### config.mk
export PLATFORM = ihp-sg13g2
export DESIGN_NAME = reg_dump_unit
export DESIGN_NICKNAME = d
export VERILOG_FILES = /design/src/rtl/rf_dump_pkg.sv /design/src/rtl/reg_dump_unit.sv
export SDC_FILE = /design/constraint.sdc
export NUM_CORES = 1
export LEC_CHECK = 0
export BUFFER_PORTS_ARGS = -buffer_cell sg13g2_buf_1
export CAP_MARGIN = 5
export CORE_ASPECT_RATIO = 1.4
export CORE_MARGIN = 25
export CORE_UTILIZATION = 51
export DETAILED_ROUTE_END_ITERATION = 6
export HOLD_SLACK_MARGIN = 0.03
export PLACE_DENSITY = 0.87
export SETUP_SLACK_MARGIN = 0.5
export SLEW_MARGIN = 20
export SYNTH_ARGS = -nofsm -noshare
export SYNTH_HDL_FRONTEND = slang
export SYNTH_SLANG_ARGS = --single-unit
### constraint.sdc
create_clock -name clk -period 1 [get_ports clk]
set_input_delay 0.1 -clock clk [delete_from_list [all_inputs] [get_ports clk]]
set_output_delay 0.1 -clock clk [all_outputs]
set_load 0.005 [all_outputs]
### src/rtl/rf_dump_pkg.sv
// Shared types and constants for the register-file dump unit.
package rf_dump_pkg;

    typedef enum logic [1:0] {
        IDLE,
        READ,
        SEND,
        FINISH
    } dump_state_t;

    localparam logic [5:0] CHECKSUM_INDEX = 6'd32;

endpackage

### src/rtl/reg_dump_unit.sv
// Streams register-file entries FIRST_REG..LAST_REG as valid/ready beats.
// Optional trailing XOR checksum beat when DUMP_CHECKSUM_EN is defined.
module reg_dump_unit
    import rf_dump_pkg::*;
#(
    parameter int FIRST_REG = 0,
    parameter int LAST_REG  = 31
) (
    input  logic        clk,
    input  logic        rst,
    input  logic        start,
    output logic        busy,
    output logic        done,
    output logic        wr_block,
    output logic [4:0]  rf_addr,
    input  logic [31:0] rf_data,
    output logic        out_valid,
    input  logic        out_ready,
    output logic [5:0]  out_index,
    output logic [31:0] out_data
);

    localparam logic [4:0] FIRST_IDX = 5'(FIRST_REG);
    localparam logic [4:0] LAST_IDX  = 5'(LAST_REG);

    dump_state_t state;
    logic [4:0]  idx;
    logic        last_beat;

`ifdef DUMP_CHECKSUM_EN
    logic [31:0] checksum;
    logic        ck_beat;

    // The checksum beat, not the last register beat, closes the dump.
    assign last_beat = ck_beat;
`else
    assign last_beat = (idx == LAST_IDX);
`endif

    assign rf_addr  = idx;
    assign wr_block = busy;

    always_ff @(posedge clk) begin
        if (rst) begin
            state     <= IDLE;
            idx       <= FIRST_IDX;
            busy      <= 1'b0;
            done      <= 1'b0;
            out_valid <= 1'b0;
            out_data  <= '0;
            out_index <= '0;
`ifdef DUMP_CHECKSUM_EN
            checksum  <= '0;
            ck_beat   <= 1'b0;
`endif
        end else begin
            done <= 1'b0;
            case (state)
                IDLE: begin
                    if (start) begin
                        idx   <= FIRST_IDX;
                        busy  <= 1'b1;
                        state <= READ;
`ifdef DUMP_CHECKSUM_EN
                        checksum <= '0;
                        ck_beat  <= 1'b0;
`endif
                    end
                end
                READ: begin
                    out_data  <= rf_data;
                    out_index <= {1'b0, idx};
                    out_valid <= 1'b1;
                    state     <= SEND;
`ifdef DUMP_CHECKSUM_EN
                    checksum  <= checksum ^ rf_data;
`endif
                end
                SEND: begin
                    if (out_valid && out_ready) begin
                        if (last_beat) begin
                            out_valid <= 1'b0;
                            done      <= 1'b1;
                            state     <= FINISH;
                        end else if (idx < LAST_IDX) begin
                            idx       <= idx + 5'd1;
                            out_valid <= 1'b0;
                            state     <= READ;
                        end
`ifdef DUMP_CHECKSUM_EN
                        else begin
                            // out_valid stays high straight into the checksum beat.
                            ck_beat   <= 1'b1;
                            out_data  <= checksum;
                            out_index <= CHECKSUM_INDEX;
                        end
`endif
                    end
                end
                FINISH: begin
                    out_valid <= 1'b0;
                    busy      <= 1'b0;
                    state     <= IDLE;
                end
                default: state <= IDLE;
            endcase
        end
    end

endmodule

==> impl_metrics.yaml, run 1 <==
sta:
  fanout_violations: 0
  slew_headroom: 0.9181
  layout_setup_ws_ps: 14.25
  fmax_ghz: 1.014
  fin_crit_ps: 985.7
  fin_crit_sh: 0.9857
  rsz0062_at_grt: "yes"
  clock_skew_ps: 8.011
  hold_viol_final: 0
  maxSlewViolCount: 0
  setup_viol: 0
  fin_tns_setup_ps: 0
  worstMarginPinSlew_ps: 205.5
cells_and_area:
  stdcell_count: 447
  diodes: 0
  fin_util: 0.8266
  regArea_mm2: 0.002337
  syn2layout_area_growth_pct: 57.59
  multi_input_area_mm2: 0.001564
  fillers: 265
  final_nets: 478
  drive_above_1_share: 0.3714
clocking:
  root_buffer: "buf_4"
  cts_sinks: 47
  clock_latency_ps: 230
  cts_max_level: 3
  cts_tree: "built"
  cts_inserted_buffers: 9
  cts_buffer_depth: 2
  clk_pin_slew_ps: 50
synth:
  synth.ff_latch_count: 47
  synth_area_leaders: "dfrbpq_1, nand2_1, a21oi_1"
  synth_top_area_frac: 0.5818
  synth_cell_types: 29
  syn-cell-area_mm2: 0.003957
  ys_warn_count: 1
  synth.avg_cell_area_um2: 17.67
  syn_inst: 224
  seq_area_frac_synth: 0.5818
  yosys.area.top_type: "dfrbpq_1"
critical_path:
  timing_worst_setup_path_type: "register to register"
  crit_path_start_kind: "register"
  critPathTopFamily: "simple AND/OR/NAND/NOR gates"
  cp_cell_sequence: "buf_1, nor2b_1, and2_1, a221oi_1, nor2_1"
  reg2reg_to: "rf_addr[2]"
  cp_max_fo: 4
  critPathRequiredTime_ps: 1100
  critPathBufInv: 1
  worst_path_max_delay_cell: "dfrbpq_2"
  critical_path.max_stage_delay_ps: 210
  crit_path_end_kind: "register"
  r2r_setup_slack_ps: 10
  r2r_cells: 5
  cp.arrival_ps: 1080
  reg2reg_from: "state[1]"
  crit_cells: 5
placed_design:
  detailed_place_hpwl_mm: 7.468
  place_inst: 359
  portBuffers: 81
  preCtsSetupSlack_ps: 81.82
  place.gp.congestion: 0.5427
drt:
  via_count: 2499
  wl_per_cell_um: 28.31
  detail-route-antenna-nets: 0
  drc: 0
  firstDrtPassIters: 4
  drtIter0Drc: 203
  avgViaCountPerCell: 5.591
  wirelength_mm: 12.65
hold_path:
  hold_start: "rf_data[1]"
  hold_path.class: "input pin to register"
  hold_end: "out_data[1]"
  whs_path_depth: 3
run:
  max-cap-violations: 0
global_routing:
  grt_max_degree: 9
  antenna_found_initial: 0
  grt_pass1_wl_mm: 15.96
  grt_use_total: 0.07634
  first_global_vias: 2291
  gr-total-overflow: 0
die:
  rows: 27
  die-height_um: 154.2
  die_area_mm2: 0.01919
  start_util: 0.5245
  core_area_mm2: 0.007544
  die_w_um: 124.4
  tap-cell-count: 0
  io_pins: 83
power:
  clkPwrFrac: 0.208
  p_sw_frac: 0.1811
  p_switching_mw: 0.7284
  cell_internal_pwr_mw: 3.293
  powerDensity_mw_per_mm2: 644.9
  ir_worst_vdd_uv: 8184
  power_mw: 4.021
  p_leak_nw: 140.0
  pwr-share-seq: 0.665
  p_comb_frac: 0.127
status:
  status: "complete, no violations"
final cells by class:
| type | instances | area share |
|---|---|---|
| Sequential cell | 47 | 0.3747 |
| Tie cell | 48 | 0.05586 |
| Clock inverter | 1 | 0.0008729 |
| Inverter | 4 | 0.003782 |
| Multi-Input combinational cell | 155 | 0.2508 |
| Timing Repair Buffer | 177 | 0.2860 |
| Clock buffer | 15 | 0.02793 |
state kept, by name, indices dropped and copies added (netlist names):
signal	count
out_index	5
state	2
rf_addr	5
done	1
out_data	32
out_valid	1
busy	1
cell families (layout without fill, tap and decap cells):
| kind of cell | after synthesis | after routing | share of synthesized area |
|---|---|---|---|
| buffers and inverters | 20 | 197 | 0.05823 |
| AO/OA/AOI/OAI | 52 | 52 | 0.1403 |
| flip-flops | 47 | 47 | 0.5818 |
| AND/OR/NAND/NOR | 103 | 103 | 0.2160 |
| other | 2 | 48 | 0.003668 |
placed cells by master (no fill, tap or decap), drive strengths merged:
cell type,Yosys,layout
inv,4,5
nand2,78,78
nor3,2,2
and4,1,1
dfrbpq,47,47
tielo,1,1
nor2b,4,4
nand2b,3,3
a21o,2,2
o21ai,4,4
nand3b,1,1
nor4,2,2
and3,1,1
buf,16,192
tiehi,1,47
a221oi,3,3
and2,1,1
nand4,2,2
nand3,2,2
a21oi,43,43
nor2,6,6
worst max-delay path by stage:
stage	start	end	slack (ps)
2_1_floorplan	state[1]	rf_addr[2]	220
3_3_place_gp	state[0]	out_data[17]	140
3_5_place_dp	state[1]	rf_addr[3]	80
4_1_cts	state[1]	rf_addr[2]	100
5_1_grt	state[1]	rf_addr[2]	-60
6_report	state[1]	rf_addr[2]	10
worst reg2reg max path, stage by stage, from the launching register on:
cell	delay (ps)
dfrbpq_2	210
buf_1	120
nor2b_1	190
and2_1	160
a221oi_1	90
nor2_1	100
per-layer routing:
| layer | up-vias | share of wire | track usage | routed length [um] |
|---|---|---|---|---|
| Metal3 | 129 | 0.34 | 0.09059 | 4284 |
| Metal4 | 0 | 0.065 | 0.001449 | 824 |
| Metal1 | 1172 | - | - | - |
| Metal5 | - | 0 | 0 | 0 |
| Metal2 | 1198 | 0.60 | 0.2309 | 7543 |
synthesized netlist by cell type:
master    number
nor2_2         1
nor2_1         5
dfrbpq_1      47
and3_1         1
tiehi          1
buf_1          8
nor3_1         2
nand4_1        2
nand2b_2       1
buf_8          5
nand3_1        2
a21oi_2       11
tielo          1
inv_1          4
a221oi_1       3
buf_2          2
and2_1         1
and4_1         1
nor4_1         2
buf_4          1
a21o_1         2
nand2b_1       2
a21oi_1       32
nor2b_1        3
nand2_1       67
o21ai_1        4
nor2b_2        1
nand2_2       11
nand3b_1       1
metrics by stage:
step | area (um2) | hold WS [ps]
after floorplan | 4411 | 201.3
after global placement | 5024 | 266.5
after detailed placement | 5024 | 270.9
after CTS | 5910 | 26.55
after global routing | 6236 | 23.18
final | 6236 | 42.86
power groups by stage:
stage | Clock, mW | Sequential (mW) | Combinational [mW]
after floorplan | 0 | 2.70 | 0.209
after detailed placement | 0 | 2.70 | 0.332
after CTS | 0.829 | 2.66 | 0.423
final | 0.838 | 2.67 | 0.511
after global placement | 0 | 2.70 | 0.322
after global routing | 0.909 | 2.68 | 0.551
timing repair:
| action | 4_1_cts | 5_1_grt |
|---|---|---|
| resized for setup | 76 | 38 |
| pin swaps | 5 | 8 |
| endpoints found under the hold margin | 5 | 4 |
| setup endpoints to repair | 93 | 93 |
| setup buffers | 53 | 19 |
No activity file was read; power rests on OpenSTA's default activity.
==> inputs of run 2 (changes only) <==
--- a/config.mk
+++ b/config.mk
@@ -9,11 +9,11 @@
 export CAP_MARGIN = 5
 export CORE_ASPECT_RATIO = 1.4
 export CORE_MARGIN = 25
-export CORE_UTILIZATION = 51
+export CORE_UTILIZATION = 52
+export CTS_BUF_LIST = sg13g2_buf_4 sg13g2_buf_8
 export DETAILED_ROUTE_END_ITERATION = 6
 export HOLD_SLACK_MARGIN = 0.03
-export PLACE_DENSITY = 0.87
-export SETUP_SLACK_MARGIN = 0.5
+export PLACE_DENSITY = 0.88
 export SLEW_MARGIN = 20
 export SYNTH_ARGS = -nofsm -noshare
 export SYNTH_HDL_FRONTEND = slang
==> run 2 against run 1 <==
- worst hold slack got worse by 7.4 ps
- die area is 1.2% lower
- count of clock-buffer cells in the layout is 6 lower
- first-iteration DRC count down 45%
- wire length shrank 22%
- critical path depth fell by 1
- sequential power is essentially flat
- core utilization decreased by 7.3 points
- worst setup slack improved by 59 ps
- largest cell class unchanged
==> impl_metrics.yaml, run 2 (synthesis results as in run 1) <==
status:
  status: "complete, no violations"
global_routing:
  antenna_found_initial: 0
  grt_max_degree: 9
  gr-total-overflow: 0
  grt_pass1_wl_mm: 14.08
  grt_use_total: 0.06773
  first_global_vias: 1998
clocking:
  cts_buffer_depth: 2
  clock_latency_ps: 230
  cts_tree: "built"
  cts_max_level: 3
  root_buffer: "buf_4"
  cts_inserted_buffers: 9
  clk_pin_slew_ps: 50
  cts_sinks: 47
critical_path:
  cp_cell_sequence: "nor2b_2, buf_1, nand2_1, a21oi_1"
  critPathBufInv: 1
  crit_path_start_kind: "register"
  critical_path.max_stage_delay_ps: 220
  reg2reg_from: "state[0]"
  r2r_setup_slack_ps: 70
  crit_cells: 4
  reg2reg_to: "out_data[23]"
  cp_max_fo: 7
  r2r_cells: 4
  crit_path_end_kind: "register"
  timing_worst_setup_path_type: "register to register"
  critPathRequiredTime_ps: 1100
  worst_path_max_delay_cell: "dfrbpq_2"
  critPathTopFamily: "simple AND/OR/NAND/NOR gates"
  cp.arrival_ps: 1020
cells_and_area:
  final_nets: 427
  largest_reg_flops: 32
  syn2layout_area_growth_pct: 36.63
  final_cell_mix: "buf_1, nand2_1, tiehi, dfrbpq_1, a21oi_1"
  diodes: 0
  regMostFlops: "out_data"
  final_common_cell: "buf_1"
  stdcell_count: 390
  design_area_mm2: 0.005407
  drive_above_1_share: 0.1154
placed_design:
  place.gp.congestion: 0.5205
  portBuffers: 81
  place_inst: 359
  placed_cell_area_mm2: 0.004930
  detailed_place_hpwl_mm: 7.308
sta:
  fmax_ghz: 1.079
  fin_crit_ps: 927.0
  maxSlewViolCount: 0
  whs_ps: 35.51
  clock_skew_ps: 7.984
  setup_viol: 0
  hold_viol_final: 0
  worstMarginPinSlew_ps: 170.5
  fin_crit_sh: 0.9270
  slew_headroom: 0.9320
  fanout_violations: 0
drt:
  drc: 0
  detail-route-antenna-nets: 0
  wirelength_mm: 9.899
  drtIter0Drc: 112
  via_count: 2037
  metal2_length_mm: 5.984
  avgViaCountPerCell: 5.223
  dr_wl_metal4_um: 299
  wl_per_cell_um: 25.38
  routed.top_layer: "Metal4"
  firstDrtPassIters: 4
  wl_metal3_mm: 3.615
run:
  max-cap-violations: 0
die:
  die-height_um: 153.2
  tap-cell-count: 0
  core_area_mm2: 0.007171
  start_util: 0.5519
  io_pins: 83
  die_area_mm2: 0.01896
  rows: 26
  die_w_um: 123.7
hold_path:
  hold_path.class: "input pin to register"
  hold_end: "out_data[29]"
  hold_start: "rf_data[29]"
  whs_path_depth: 3
power:
  powerDensity_mw_per_mm2: 701.2
  ir_worst_vdd_uv: 11250
  p_leak_nw: 138.6
run 2: cell count changes in the layout (fill, tap and decap cells not counted), sizes merged:
| cell | previous run | this run |
|---|---|---|
| buf | 192 | 115 |
| dlygate4sd3 | 0 | 20 |
run 2: what timing repair did:
action | CTS | global route
endpoints found under the setup margin | 0 | 18
hold buffers | 10 | 10
resized for setup | 0 | 4
hold endpoints to repair | 10 | 10
setup buffers | 0 | 1
run 2: worst min-delay path, cell delays in order:
cell and delay, ps:
buf_1 50, nand2_1 30, a21oi_1 60
run 2: stage by stage:
step | setup TNS (ps) | total power [mW] | util | setup WS, ps
after detailed placement | 0 | 3.012 | 0.6875 | 54.65
after floorplan | 0 | 2.885 | - | 186.3
after CTS | 0 | 3.751 | 0.7293 | 37.19
final | 0 | 3.791 | 0.7540 | 72.99
after global placement | 0 | 2.999 | 0.6875 | 123.7
after global routing | -18.15 | 3.916 | 0.7540 | -18.15
run 2: per-layer routing:
layer / vias up / global-route usage
Metal3: 54 / 0.09071
Metal1: 1062 / -
Metal4: 0 / 0
Metal2: 921 / 0.1922
Metal5: - / 0
run 2: worst max-delay path by stage:
stage	start	end	slack [ps]
after floorplan	rf_addr[2]	rf_addr[0]	190
after global placement	state[0]	out_data[1]	120
after detailed placement	state[1]	out_data[5]	50
after CTS	state[1]	out_data[5]	40
after global routing	state[0]	out_data[23]	-20
final	state[0]	out_data[23]	70
run 2: report_power, final:
group	total (mW)	internal (mW)	switching, mW
clock	0.751	0.334	0.417
sequential	2.67	2.64	0.0308
combinational	0.373	0.175	0.198
run 2: area by class of cell:
| class | count | area [um2] |
|---|---|---|
| Inverter | 4 | 21.77 |
| Fill cell | 331 | 1764 |
| Timing Repair Buffer | 126 | 1185 |
| Clock buffer | 9 | 130.6 |
| Sequential cell | 47 | 2306 |
| Clock inverter | 1 | 5.443 |
| Tie cell | 48 | 348.4 |
| Multi-Input combinational cell | 155 | 1410 |
